--- config.mk ---
export PLATFORM = asap7
export DESIGN_NAME = fetch_pc_ctrl_flat
export DESIGN_NICKNAME = d
export VERILOG_FILES = /design/src/rtl/fetch_pc_ctrl_if.sv /design/src/rtl/fetch_pc_ctrl.sv /design/src/flat_wrapper.sv
export SDC_FILE = /design/constraint.sdc
export NUM_CORES = 1
export LEC_CHECK = 0
export ABC_AREA = 1
export ABC_CLOCK_PERIOD_IN_PS = 409
export BUFFER_PORTS_ARGS = -buffer_cell BUFx2_ASAP7_75t_R
export CAP_MARGIN = 20
export CORE_ASPECT_RATIO = 0.8
export CORE_UTILIZATION = 55
export CORNER = TC
export DETAILED_ROUTE_END_ITERATION = 10
export GPL_TIMING_DRIVEN = 1
export PLACE_DENSITY = 0.83
export SLEW_MARGIN = 30
export SYNTH_ARGS = -nofsm -noshare
export SYNTH_HDL_FRONTEND = slang
export SYNTH_SLANG_ARGS = --single-unit
--- constraint.sdc ---
# times in ps, capacitances in fF
create_clock -name clk -period 409 [get_ports clk]
set_clock_uncertainty 15 [all_clocks]
set_input_delay 122.7 -clock clk [delete_from_list [all_inputs] [get_ports clk]]
set_output_delay 122.7 -clock clk [all_outputs]
set_load 1 [all_outputs]
--- src/rtl/fetch_pc_ctrl_if.sv ---
// Fetch-stage bus: redirect/hazard controls, instruction ROM port
// and the registered IF/ID fields handed to decode.
interface fetch_pc_ctrl_if #(
    parameter int ADDRESS_WIDTH = 32,
    parameter int DATA_WIDTH    = 32
);
    logic                     stall_f;
    logic                     flush_d;
    logic [1:0]               pcsrc;
    logic [ADDRESS_WIDTH-1:0] pc_target;
    logic [ADDRESS_WIDTH-1:0] jalr_target;
    logic [DATA_WIDTH-1:0]    instr_f;
    logic [ADDRESS_WIDTH-1:0] pc_f;
    logic [DATA_WIDTH-1:0]    instr_d;
    logic [ADDRESS_WIDTH-1:0] pc_d;
    logic [ADDRESS_WIDTH-1:0] pc_plus4_d;
    logic                     valid_d;
    logic                     fault;

    modport master (
        input  stall_f, flush_d, pcsrc, pc_target, jalr_target, instr_f,
        output pc_f, instr_d, pc_d, pc_plus4_d, valid_d, fault
    );

    modport slave (
        output stall_f, flush_d, pcsrc, pc_target, jalr_target, instr_f,
        input  pc_f, instr_d, pc_d, pc_plus4_d, valid_d, fault
    );
endinterface

--- src/rtl/fetch_pc_ctrl.sv ---
// PC sequencing and IF/ID register with sticky fetch-fault halt.
// Only a synchronous reset leaves the HALT state.
module fetch_pc_ctrl #(
    parameter int                       ADDRESS_WIDTH = 32,
    parameter int                       DATA_WIDTH    = 32,
    parameter logic [ADDRESS_WIDTH-1:0] RESET_PC      = '0,
    parameter logic [ADDRESS_WIDTH-1:0] ROM_LAST      = 'hFFF
) (
    input  logic           clk,
    input  logic           rst,
    fetch_pc_ctrl_if.master bus
);
    localparam logic [0:0] RUN  = 1'b0;
    localparam logic [0:0] HALT = 1'b1;

    localparam logic [DATA_WIDTH-1:0]    NOP      = DATA_WIDTH'(32'h00000013);
    localparam logic [ADDRESS_WIDTH-1:0] PC_LIMIT = ROM_LAST - ADDRESS_WIDTH'(3);
    localparam logic [ADDRESS_WIDTH-1:0] FOUR     = ADDRESS_WIDTH'(4);
    localparam logic [ADDRESS_WIDTH-1:0] BIT0     = ADDRESS_WIDTH'(1);

    logic [0:0]               state;
    logic [ADDRESS_WIDTH-1:0] pc;
    logic [ADDRESS_WIDTH-1:0] pc_plus4;
    logic [ADDRESS_WIDTH-1:0] pc_next;
    logic [DATA_WIDTH-1:0]    instr_q;
    logic [ADDRESS_WIDTH-1:0] pc_d_q;
    logic [ADDRESS_WIDTH-1:0] pc_plus4_q;
    logic                     valid_q;
    logic                     fault_q;
    logic                     redirect;
    logic                     bad_pc;
    logic                     fault_cond;

    assign pc_plus4 = pc + FOUR;
    assign redirect = (bus.pcsrc == 2'b01) || (bus.pcsrc == 2'b10);
    assign bad_pc   = (pc[1:0] != 2'b00) || (pc > PC_LIMIT);

    // Only a fetch that would really be consumed may fault.
    assign fault_cond = (state == RUN) && !bus.stall_f && !redirect
                        && !bus.flush_d && bad_pc;

    always_comb begin
        pc_next = pc_plus4;
        case (bus.pcsrc)
            2'b01:   pc_next = bus.pc_target;
            2'b10:   pc_next = bus.jalr_target & ~BIT0;
            default: if (bus.stall_f || fault_cond) pc_next = pc;
        endcase
    end

    always_ff @(posedge clk) begin
        if (rst) begin
            state      <= RUN;
            pc         <= RESET_PC;
            fault_q    <= 1'b0;
            valid_q    <= 1'b0;
            instr_q    <= NOP;
            pc_d_q     <= '0;
            pc_plus4_q <= '0;
        end else if (state == RUN) begin
            pc <= pc_next;
            if (fault_cond) begin
                state   <= HALT;
                fault_q <= 1'b1;
            end
            if (bus.flush_d || fault_cond) begin
                valid_q    <= 1'b0;
                instr_q    <= NOP;
                pc_d_q     <= '0;
                pc_plus4_q <= '0;
            end else if (!bus.stall_f) begin
                valid_q    <= 1'b1;
                instr_q    <= bus.instr_f;
                pc_d_q     <= pc;
                pc_plus4_q <= pc_plus4;
            end
        end
    end

    assign bus.pc_f       = pc;
    assign bus.instr_d    = instr_q;
    assign bus.pc_d       = pc_d_q;
    assign bus.pc_plus4_d = pc_plus4_q;
    assign bus.valid_d    = valid_q;
    assign bus.fault      = fault_q;
endmodule

--- src/flat_wrapper.sv ---
// flat-port wrapper written by rule: the top's interface ports become plain ports
module fetch_pc_ctrl_flat 
#(
    parameter int                       ADDRESS_WIDTH = 32,
    parameter int                       DATA_WIDTH    = 32,
    parameter logic [ADDRESS_WIDTH-1:0] RESET_PC      = '0,
    parameter logic [ADDRESS_WIDTH-1:0] ROM_LAST      = 'hFFF
)
  (clk, rst, bus_stall_f, bus_flush_d, bus_pcsrc, bus_pc_target, bus_jalr_target, bus_instr_f, bus_pc_f, bus_instr_d, bus_pc_d, bus_pc_plus4_d, bus_valid_d, bus_fault);
  fetch_pc_ctrl_if #(.ADDRESS_WIDTH(ADDRESS_WIDTH), .DATA_WIDTH(DATA_WIDTH)) bus_i ();
  input  logic clk;
  input  logic rst;
  input wire logic [$bits(bus_i.stall_f)-1:0] bus_stall_f;
  input wire logic [$bits(bus_i.flush_d)-1:0] bus_flush_d;
  input wire logic [$bits(bus_i.pcsrc)-1:0] bus_pcsrc;
  input wire logic [$bits(bus_i.pc_target)-1:0] bus_pc_target;
  input wire logic [$bits(bus_i.jalr_target)-1:0] bus_jalr_target;
  input wire logic [$bits(bus_i.instr_f)-1:0] bus_instr_f;
  output wire logic [$bits(bus_i.pc_f)-1:0] bus_pc_f;
  output wire logic [$bits(bus_i.instr_d)-1:0] bus_instr_d;
  output wire logic [$bits(bus_i.pc_d)-1:0] bus_pc_d;
  output wire logic [$bits(bus_i.pc_plus4_d)-1:0] bus_pc_plus4_d;
  output wire logic [$bits(bus_i.valid_d)-1:0] bus_valid_d;
  output wire logic [$bits(bus_i.fault)-1:0] bus_fault;
  assign bus_i.stall_f = bus_stall_f;
  assign bus_i.flush_d = bus_flush_d;
  assign bus_i.pcsrc = bus_pcsrc;
  assign bus_i.pc_target = bus_pc_target;
  assign bus_i.jalr_target = bus_jalr_target;
  assign bus_i.instr_f = bus_instr_f;
  assign bus_pc_f = bus_i.pc_f;
  assign bus_instr_d = bus_i.instr_d;
  assign bus_pc_d = bus_i.pc_d;
  assign bus_pc_plus4_d = bus_i.pc_plus4_d;
  assign bus_valid_d = bus_i.valid_d;
  assign bus_fault = bus_i.fault;
  fetch_pc_ctrl #(.ADDRESS_WIDTH(ADDRESS_WIDTH), .DATA_WIDTH(DATA_WIDTH), .RESET_PC(RESET_PC), .ROM_LAST(ROM_LAST)) u_core (.clk(clk), .rst(rst), .bus(bus_i));
endmodule
==> results of run 1 <==
power by group through the flow:
stage               Combinational (mW)  Clock (mW)  Sequential (mW)
floorplan                        0.184           0            0.429
global placement                 0.236           0            0.435
detailed placement               0.238           0            0.435
CTS                              0.239       0.402            0.424
global route                     0.250       0.416            0.424
finish                           0.237       0.399            0.423
Yosys cell counts (all sizes together):
cell,instances,area (um^2)
AND3,8,0.6998
AND2,15,1.312
NOR3,5,0.8019
NOR2,104,9.448
BUF,58,4.607
AOI22,21,3.062
DFFHQN,129,37.62
OAI21,53,6.182
NAND3,4,0.6415
AOI21,111,12.95
OA21,5,0.5103
AO221,2,0.2916
NAND2,266,23.33
AO22,8,1.050
AO21,10,0.8748
INV,159,6.998
XOR2,17,2.726
OR2,1,0.08748
final cells by class:
type / count / area share
Timing Repair Buffer: 243 / 0.1416
Sequential cell: 129 / 0.2763
Inverter: 159 / 0.05173
Clock inverter: 12 / 0.01007
Tap cell: 94 / 0.02014
Multi-Input combinational cell: 630 / 0.4699
Clock buffer: 20 / 0.03031
how the worst max path moves through the flow:
| stage | slack (ps) | from | to | cells past startpoint |
|---|---|---|---|---|
| global placement | 15 | bus_pcsrc[1] | u_core.bus.pc_f[18] | 11 |
| floorplan | 50 | bus_pcsrc[0] | u_core.bus.pc_f[6] | 10 |
| CTS | 37 | u_core.bus.pc_f[24] | bus_pc_f[24] | 2 |
| detailed placement | 12 | bus_pcsrc[1] | u_core.bus.pc_f[12] | 11 |
| finish | 40 | u_core.bus.pc_f[24] | bus_pc_f[24] | 2 |
| global route | 29 | u_core.bus.pc_f[24] | bus_pc_f[24] | 2 |
state kept, by name, summed over array words and instances, names as in the netlist:
signal,count
u_core.bus.pc_plus4_d,32
u_core.state,1
u_core.bus.fault,1
u_core.bus.valid_d,1
u_core.bus.pc_d,30
u_core.bus.instr_d,32
u_core.bus.pc_f,32
placed cells by master (no fill, tap or decap), types with 8 or more instances in the layout:
| cell | instances |
|---|---|
| AOI21x1 | 111 |
| DFFHQNx1 | 129 |
| NOR2x1 | 98 |
| AOI22x1 | 21 |
| BUFx10 | 18 |
| AO22x1 | 8 |
| NAND2x1 | 265 |
| AO21x1 | 10 |
| INVx1 | 155 |
| XOR2x2 | 17 |
| AND2x2 | 15 |
| OAI21x1 | 53 |
| AND3x1 | 8 |
| BUFx2 | 229 |
logic make-up (layout without fill, tap and decap cells):
logic type | Yosys count | after routing | share of synthesized area
AOI/OAI and AO/OA | 210 | 210 | 0.2201
xor gates and xnor gates | 17 | 17 | 0.02409
buffers and inverters | 217 | 434 | 0.1025
DFF | 129 | 129 | 0.3323
and+or+nand+nor | 403 | 403 | 0.3209
worst max-delay path, delay by kind of cell, from the launching register on:
family                 cells  cell delay, ps
DFF                        1              75
buffers and inverters      2              71
routing by layer:
metal | vias up | part of all wire
M6 | 0 | 0
M1 | 3390 | -
M7 | - | 0
M4 | 106 | 0.13
M2 | 4444 | 0.39
M5 | 0 | 0.038
M3 | 493 | 0.44
==> summary.txt, run 1 <==
Run status
  – Status: complete, no violations

STA
  – Final hold slack: 43.65 ps
  – Slew HR: 0.3259
  – Ratio of final minimum period to clock period: 0.9027
  – RSZ-0062 raised after global routing: false
  – Worst setup margin: roughly 40 ps
  – Final Hold Viols: 0
  – Fin. max-slew vios: 0
  – Final min period: about 370 ps
  – Count of final setup violators: 0
  – Slew @ Worst Pin: ~220 ps
  – Setup TNS: 0 ps
  – Max Clk Rate: approximately 2.7 GHz

Drt
  – Initial DRC count: 137
  – DR DRC count: 0
  – WL M4: about 310 um
  – Drt wl/cell: 1.901 um
  – Wl on M2: 966 um
  – Vias: about 8400
  – WL final: approximately 2400 um
  – M3 WL: between 1000 and 1500 um
  – Drt first pass iters: 4
  – DRT antenna net count: 0
  – Drt via density: around 6.6

Logic synthesis
  – #FFs+latches synth: roughly 130
  – Synthesized area: 113.2 um^2
  – Seq/Total Area, Yosys: 0.3323
  – Warnings, synthesis: 1
  – Distinct cells, synth: 25
  – Post-synthesis instance total: roughly 980
  – Syn_nets: roughly 1100
  – Mean Syn Cell Area: approximately 0.12 um^2

GRT
  – First-pass GRT wire length: between 3000 and 4000 um
  – M4 Usage GRT: 0.05390
  – M2 Usage GRT: 0.2630
  – Grt M3 use: 0.2014
  – Number of global-route vias before repair: 7929
  – Largest net degree at the start of global routing: ~100
  – Most Crowded Layer GR: M2
  – Remaining Overflow, GRT: 0
  – GRT Util Overall: 0.1115

Power
  – Pint: slightly above 0.7 mW
  – Clock Power Share: 0.377
  – Switch share: 0.3167
  – VDD IR-drop max: roughly 0.004 V
  – Leakage power: 117.5 nW
  – Part of the power in registers: 0.400
  – Gate power share: 0.224
  – Post-layout power: between 1 and 1.5 mW
  – Pwr Density: 7784 nW/um^2
  – NetSw: about 0.34 mW

Finish
  – Util after Layout: 0.6711
  – # diodes: 0
  – Final Non-Filler Cells: around 1300
  – Multi-input gate area: around 64 um^2
  – Filler instances: ~1200
  – Share of cells above drive strength 1: 0.2716
  – Register area: about 38 um^2
  – Post-route cell area: about 140 um^2
  – Final nets: approximately 1300
  – Layout overhead on the synthesized area: 20.27%

Place
  – Final weighted congestion in routability-driven placement: between 0.5 and 0.6
  – Port Buffers: 230
  – HPWL Detailed: approximately 1900 um
  – Post-DP Area: ~130 um^2
  – Dpl ws: ~12 ps
  – Placed cell count: 1255

Clock network
  – Hold Buf Count CTS: 0
  – Setup bufs post-CTS: 0
  – Worst skew pair latency: roughly 83 ps
  – TritonCTS Buffers: 17
  – Post_cts resized: 0
  – CTS H-Tree Depth: 4
  – Root buf cell: BUFx4
  – Clock slew at reported path FFs: between 15 and 20 ps
  – TritonCTS sink count: between 100 and 150
  – CTS Buffer Depth: 2
  – CTS tree: done

Floorplan
  – FP Rows: 47
  – Core footprint: between 200 and 250 um^2
  – Die Area: ~270 um^2
  – Starting Density: 0.5580
  – Top Ports: about 230
  – Die Height: roughly 15 um
  – Die Span X: about 18 um

Setup path
  – CP Data Required Time: 271 ps
  – Endpoint of the lowest-slack register-to-register path: u_core.bus.pc_plus4_d[10]
  – Critical-path cell list: INVx1, BUFx2
  – Setup Crit Path Kind: register to output port
  – Worst Path Arrival: 231 ps
  – Crit start category: register
  – CP Max Fanout: 6
  – R2R depth: 9
  – R2r setup slk: approximately 40 ps
  – Critical Path End Type: output port
  – FF-to-FF Start: u_core.bus.pc_f[14]
  – Largest stage delay, worst path: roughly 75 ps
  – CP max stage cell: DFFHQNx1

Worst hold path
  – Hold Path Sink: u_core.bus.instr_d[0]
  – Hold_sp: bus_instr_f[0]
  – Worst hold path depth: 3
  – Hold Path Class: primary input to register

Job
  – Max-cap violation count: 0
Power figures use the tool's default switching activity.
==> inputs of run 2 (changes only) <==
--- a/config.mk
+++ b/config.mk
@@ -7,14 +7,14 @@
 export LEC_CHECK = 0
 export ABC_AREA = 1
 export ABC_CLOCK_PERIOD_IN_PS = 409
-export BUFFER_PORTS_ARGS = -buffer_cell BUFx2_ASAP7_75t_R
 export CAP_MARGIN = 20
 export CORE_ASPECT_RATIO = 0.8
-export CORE_UTILIZATION = 55
+export CORE_UTILIZATION = 57
 export CORNER = TC
 export DETAILED_ROUTE_END_ITERATION = 10
+export DONT_BUFFER_PORTS = 1
 export GPL_TIMING_DRIVEN = 1
-export PLACE_DENSITY = 0.83
+export PLACE_DENSITY = 0.75
 export SLEW_MARGIN = 30
 export SYNTH_ARGS = -nofsm -noshare
 export SYNTH_HDL_FRONTEND = slang
==> run 2 against run 1 <==
  * Register-to-register slack gained 27 ps
  * Non-clock buffer count down 232
  * First-iteration DRC count fell by 25%
  * Via count decreased by 12%
  * Sequential power about the same
  * Wire length fell by 4.2%
  * Flip-flop and latch count unchanged
  * Highest routed layer unchanged
  * Critical path depth fell by 1
  * Total power up 0.46%
  * Largest power group is now clock
==> summary.txt, run 2 (synthesized netlist as in run 1, its figures left out) <==
Run status
  – Status: complete, no violations

GRT
  – First-pass GRT wire length: 3563 um (-8.1%)
  – Largest net degree at the start of global routing: 103 (+0.98%)
  – Remaining Overflow, GRT: 0 (unchanged)
  – Number of global-route vias before repair: 6980 (-12%)
  – GRT Util Overall: 0.1093 (-0.002111)

Place
  – Dpl ws: 36.94 ps (+25.26 ps)
  – Final weighted congestion in routability-driven placement: 0.5791 (+0.82%)
  – HPWL Detailed: 1745 um (-6.5%)
  – Placed cell count: 1021 (-19%)
  – Port Buffers: 0 (-100%)

STA
  – Count of final setup violators: 0 (unchanged)
  – Final Hold Viols: 0 (unchanged)
  – Ratio of final minimum period to clock period: 0.8493 (-0.05338)
  – Final min period: 347.4 ps (-21.83 ps)
  – Final hold slack: 19.75 ps (-23.90 ps)
  – Slew @ Worst Pin: 196.0 ps (-19.66 ps)
  – Slew HR: 0.3874 (+0.06145)
  – RSZ-0062 raised after global routing: false
  – Setup TNS: 0 ps (unchanged)
  – Fin. max-slew vios: 0 (unchanged)
  – Max Clk Rate: 2.879 GHz (+6.3%)
  – Worst setup margin: 61.64 ps (+21.83 ps)

Floorplan
  – Top Ports: 232 (unchanged)
  – Core footprint: 195.2 um^2 (-3.8%)
  – Die Area: 259.3 um^2 (-3.1%)
  – Starting Density: 0.5799 (+0.02193)
  – Die Span X: 17.75 um (-1.6%)
  – Die Height: 14.60 um (-1.5%)
  – FP Rows: 46 (-2.1%)

Finish
  – Final nets: 1050 (-18%)
  – Final Non-Filler Cells: 1053 (-18%)
  – Filler instances: 1097 (-5.0%)
  – Most frequent cells in the layout: NAND2x1, INVx1, DFFHQNx1, AOI21x1, NOR2x1
  – Layout overhead on the synthesized area: 5.745%
  – Register area: 37.62 um^2 (unchanged)
  – Commonest non-fill, non-tap cell in the layout: NAND2x1
  – # diodes: 0 (unchanged)
  – Share of cells above drive strength 1: 0.09573 (-0.1759)
  – Multi-input gate area: 63.96 um^2 (unchanged)

Setup path
  – Setup Crit Path Kind: register to output port
  – Critical path buffers and inverters: 1 (-1)
  – Critical Path End Type: output port
  – CP top delay family: flip-flops
  – Critical-path cell list: INVx1
  – Crit start category: register
  – FF-to-FF Start: u_core.bus.pc_f[14]
  – Largest stage delay, worst path: 76 ps (about the same)
  – CP Max Fanout: 6 (unchanged)
  – CP max stage cell: DFFHQNx1
  – Worst Path Arrival: 210 ps (-22 ps)
  – CP Data Required Time: 271 ps (about the same)
  – Crit path from: u_core.bus.pc_f[24]

Job
  – Max-cap violation count: 0 (unchanged)

Clock network
  – Worst skew pair latency: 85 ps (about the same)
  – TritonCTS Buffers: 17 (unchanged)
  – CTS H-Tree Depth: 4 (unchanged)
  – Hold Buf Count CTS: 0 (unchanged)
  – TritonCTS sink count: 129 (unchanged)
  – Setup bufs post-CTS: 0 (unchanged)
  – CTS tree: done
  – Root buf cell: BUFx4
  – CTS Buffer Depth: 2 (unchanged)
  – Post_cts resized: 0 (unchanged)
  – Clock slew at reported path FFs: 17 ps (about the same)

Worst hold path
  – Hold_sp: rst
  – Hold Path Class: primary input to register

Drt
  – WL final: 2345 um (-4.2%)
  – Drt wl/cell: 2.227 um (+17%)
  – DR DRC count: 0 (unchanged)
  – Drt via density: 7.074 (+8.0%)
  – Vias: 7449 (-12%)
  – Initial DRC count: 103 (-25%)
  – Drt first pass iters: 4 (unchanged)
  – DRT antenna net count: 0 (unchanged)

Power
  – Pwr Density: 8895 nW/um^2 (+14%)
  – VDD IR-drop max: 0.004878 V (+21%)
  – Leakage power: 95.13 nW (-19%)
## run 2: report_power, final
group	switching, mW	internal, mW	leakage, nW
clock	0.185	0.272	9.04
combinational	0.124	0.0600	57.4
sequential	0.0185	0.405	28.6
total	0.327	0.737	95.1
## run 2: cell type report
cell class	instances	area share
clock buffers	21	0.04081
clock inverters	11	0.01730
inverters	159	0.05884
multi-input cells	630	0.5344
flip-flops and latches	129	0.3143
well taps	92	0.02241
repair buffers	11	0.01194
## run 2: metal layers
layer  GRT usage  routed length (um)  vias up
M1             -                   -     2926
M2        0.2536                 919     3919
M3        0.1930                 982      481
M4       0.05364                 314      123
M5       0.03789                 129        0
M6             0                   0        0
M7             0                   0        -
## run 2: final timing paths
kind | cells past startpoint | end | slack (ps)
worst max-delay path | 1 | bus_pc_f[24] | 62
worst min-delay path | 1 | u_core.bus.instr_d[6] | 20
worst max register to register | 9 | u_core.bus.instr_d[4] | 68
worst min register to register | 3 | u_core.bus.instr_d[1] | 50
## run 2: stage by stage
| stage | util | power (mW) | cell area [um^2] |
|---|---|---|---|
| finish | 0.6133 | 1.065 | 119.7 |
| floorplan | - | 0.6129 | 113.2 |
| global placement | 0.5776 | 0.6195 | 112.7 |
| global route | 0.6133 | 1.092 | 119.7 |
| detailed placement | 0.5776 | 0.6208 | 112.7 |
| CTS | 0.6133 | 1.070 | 119.7 |
==> inputs of run 3 (changes only) <==
--- a/config.mk
+++ b/config.mk
@@ -6,7 +6,7 @@
 export NUM_CORES = 1
 export LEC_CHECK = 0
 export ABC_AREA = 1
-export ABC_CLOCK_PERIOD_IN_PS = 409
+export ABC_CLOCK_PERIOD_IN_PS = 295
 export CAP_MARGIN = 20
 export CORE_ASPECT_RATIO = 0.8
 export CORE_UTILIZATION = 57
@@ -14,7 +14,7 @@
 export DETAILED_ROUTE_END_ITERATION = 10
 export DONT_BUFFER_PORTS = 1
 export GPL_TIMING_DRIVEN = 1
-export PLACE_DENSITY = 0.75
+export PLACE_DENSITY = 0.78
 export SLEW_MARGIN = 30
 export SYNTH_ARGS = -nofsm -noshare
 export SYNTH_HDL_FRONTEND = slang
==> constraint.sdc (replaced) <==
# times in ps, capacitances in fF
create_clock -name clk -period 295 [get_ports clk]
set_clock_uncertainty 15 [all_clocks]
set_input_delay 88.5 -clock clk [delete_from_list [all_inputs] [get_ports clk]]
set_output_delay 88.5 -clock clk [all_outputs]
set_load 1 [all_outputs]
==> run 3 against run 2 <==
  * The run now ends with negative hold slack, negative setup slack unresolved
  * Critical path depth increased by 9
  * Total power rose by 44%
  * Non-clock buffer count grew 126
  * Via count grew 11%
  * Sequential power increased by 36%
  * Worst setup slack got worse by 81 ps
  * Flip-flop and latch count unchanged
  * Register-to-register slack got worse by 87 ps
  * Clock power is 26% higher
  * Global-route usage up 0.50 points
  * Combinational power rose by 110%
  * Wire length rose by 10%
==> summary.txt, run 3 (synthesized netlist as in run 1, its figures left out) <==
GRT
  – GRT Util Overall: 0.1143 (+0.004964)
  – Remaining Overflow, GRT: 0 (unchanged)
  – M4 Usage GRT: 0.04947 (-0.004172)
  – Largest net degree at the start of global routing: 103 (unchanged)
  – Most Crowded Layer GR: M2
  – M2 Usage GRT: 0.2622 (+0.008543)
  – First-pass GRT wire length: 3757 um (+5.4%)
  – Number of global-route vias before repair: 7284 (+4.4%)
  – Grt M3 use: 0.2129 (+0.01996)

Setup path
  – Crit start category: register
  – Setup Crit Path Kind: register to register
  – Critical Path End Type: register
  – Worst Path Arrival: 370 ps (+161 ps)
  – CP Max Fanout: 7 (+1)
  – CP Data Required Time: 351 ps (+80 ps)

STA
  – Final min period: 314.3 ps
  – Worst setup margin: -19.32 ps (-80.96 ps)
  – Final hold slack: -11.33 ps (-31.08 ps)
  – Slew HR: 0.2946 (-0.09278)
  – Ratio of final minimum period to clock period: 1.065
  – Final Hold Viols: 12 (+12)
  – Fin. max-slew vios: 0 (unchanged)
  – Count of final setup violators: 119 (+119)
  – Max Clk Rate: 3.181 GHz
  – RSZ-0062 raised after global routing: true
  – Slew @ Worst Pin: 225.7 ps (+29.69 ps)

Clock network
  – CTS tree: done
  – TritonCTS Buffers: 17 (unchanged)
  – Root buf cell: BUFx4
  – Worst skew pair latency: 85 ps (about the same)
  – Clock slew at reported path FFs: 16 ps (about the same)
  – CTS Buffer Depth: 2 (unchanged)
  – TritonCTS sink count: 129 (unchanged)
  – CTS H-Tree Depth: 4 (unchanged)

Power
  – Switch share: 0.3166 (+0.009077)
  – Leakage power: 121.0 nW (+27%)
  – Clock Power Share: 0.376 (-0.053)
  – NetSw: 0.4850 mW (+48%)
  – Pwr Density: 11210 nW/um^2 (+26%)
  – Post-layout power: 1.532 mW (+44%)
  – Gate power share: 0.248 (+0.075)
  – Pint: 1.047 mW (+42%)
  – Part of the power in registers: 0.376 (-0.022)
  – VDD IR-drop max: 0.007446 V (+53%)

Place
  – Final weighted congestion in routability-driven placement: 0.5904 (+2.0%)
  – HPWL Detailed: 1894 um (+8.6%)
  – Port Buffers: 0 (unchanged)
  – Placed cell count: 1079 (+5.7%)

Drt
  – Vias: 8247 (+11%)
  – WL final: 2587 um (+10%)
  – Drt wl/cell: 2.194 um (-1.5%)
  – Drt via density: 6.995 (-1.1%)
  – Initial DRC count: 106 (+2.9%)
  – DRT antenna net count: 0 (unchanged)
  – Drt first pass iters: 6 (+2)
  – DR DRC count: 0 (unchanged)

Finish
  – Layout overhead on the synthesized area: 20.73%
  – # diodes: 0 (unchanged)
  – Util after Layout: 0.7001 (+0.08688)
  – Share of cells above drive strength 1: 0.2916 (+0.1959)
  – Most frequent cells in the layout: NAND2x1, DFFHQNx1, INVx1, AOI21x1, NOR2x1
  – Final Non-Filler Cells: 1179 (+12%)
  – Final nets: 1176 (+12%)
  – Commonest non-fill, non-tap cell in the layout: NAND2x1

Worst hold path
  – Hold Path Class: primary input to register

Floorplan
  – Top Ports: 232 (unchanged)
  – Die Span X: 17.75 um (unchanged)
  – Die Area: 259.3 um^2 (unchanged)
  – FP Rows: 46 (unchanged)
  – Core footprint: 195.2 um^2 (unchanged)
  – Die Height: 14.60 um (unchanged)
  – Starting Density: 0.5799 (unchanged)

Run status
  – Failing checks: negative hold slack, negative setup slack
  – Status: complete, but fails checks

Job
  – Max-cap violation count: 0 (unchanged)
## run 3: timing repair
action,4_1_cts,5_1_grt
cloned,0,6
hold buffers,18,4
resized for setup,27,91
setup buffers,6,35
setup endpoints to repair,68,134
pin swaps,4,34
endpoints found under the hold margin,53,39
## run 3: final cells by class
class                      count  area [um^2]
clock buffer                  21        4.389
clock inverter                11        1.516
fill                        1002        58.52
inverter                     159        8.019
multi-input combinational    630        67.99
sequential                   129        37.62
tap                           92        2.683
timing repair buffer         137        14.43
## run 3: critical path, cell delays in order (launching register included)
cell      delay (ps)
DFFHQNx1          62
NAND2x1           20
NOR2x1            16
NAND2x1           15
NOR2x1            18
AOI21x1           25
NOR3x1            36
BUFx6f            34
BUFx12f           25
NAND2x1           16
AOI21x1           12
## run 3: final timing paths
| check | start | end | slack (ps) | depth (start not counted) |
|---|---|---|---|---|
| max | u_core.bus.pc_f[12] | u_core.bus.pc_d[9] | -19 | 10 |
| min | rst | u_core.bus.instr_d[11] | -11 | 1 |
| max reg2reg | u_core.bus.pc_f[12] | u_core.bus.pc_d[9] | -19 | 10 |
| min reg2reg | u_core.bus.instr_d[4] | u_core.bus.instr_d[4] | 50 | 3 |
## run 3: power by group through the flow
| stage | sequential [mW] | clock (mW) | combinational [mW] |
|---|---|---|---|
| after detailed placement | 0.593 | 0 | 0.314 |
| after CTS | 0.576 | 0.580 | 0.330 |
| after global routing | 0.577 | 0.596 | 0.396 |
| after floorplan | 0.595 | 0 | 0.267 |
| after global placement | 0.593 | 0 | 0.311 |
| final | 0.576 | 0.576 | 0.379 |
## run 3: layer usage
layer / routed length [um] / part of all wire
M2: 958 / 0.37
M6: 0 / 0
M4: 335 / 0.13
M7: 0 / 0
M5: 128 / 0.049
M3: 1165 / 0.45
## run 3: per-stage QoR
step                      worst slack [ps]  instance area [um^2]  setup TNS [ps]
after floorplan                     -8.137                 115.3          -634.3
after global placement              -8.939                 120.2          -366.6
after detailed placement            -10.80                 120.2          -445.0
after CTS                           -1.171                 128.7          -1.171
after global routing                -28.91                 136.6           -2575
final                               -19.32                 136.6           -1230
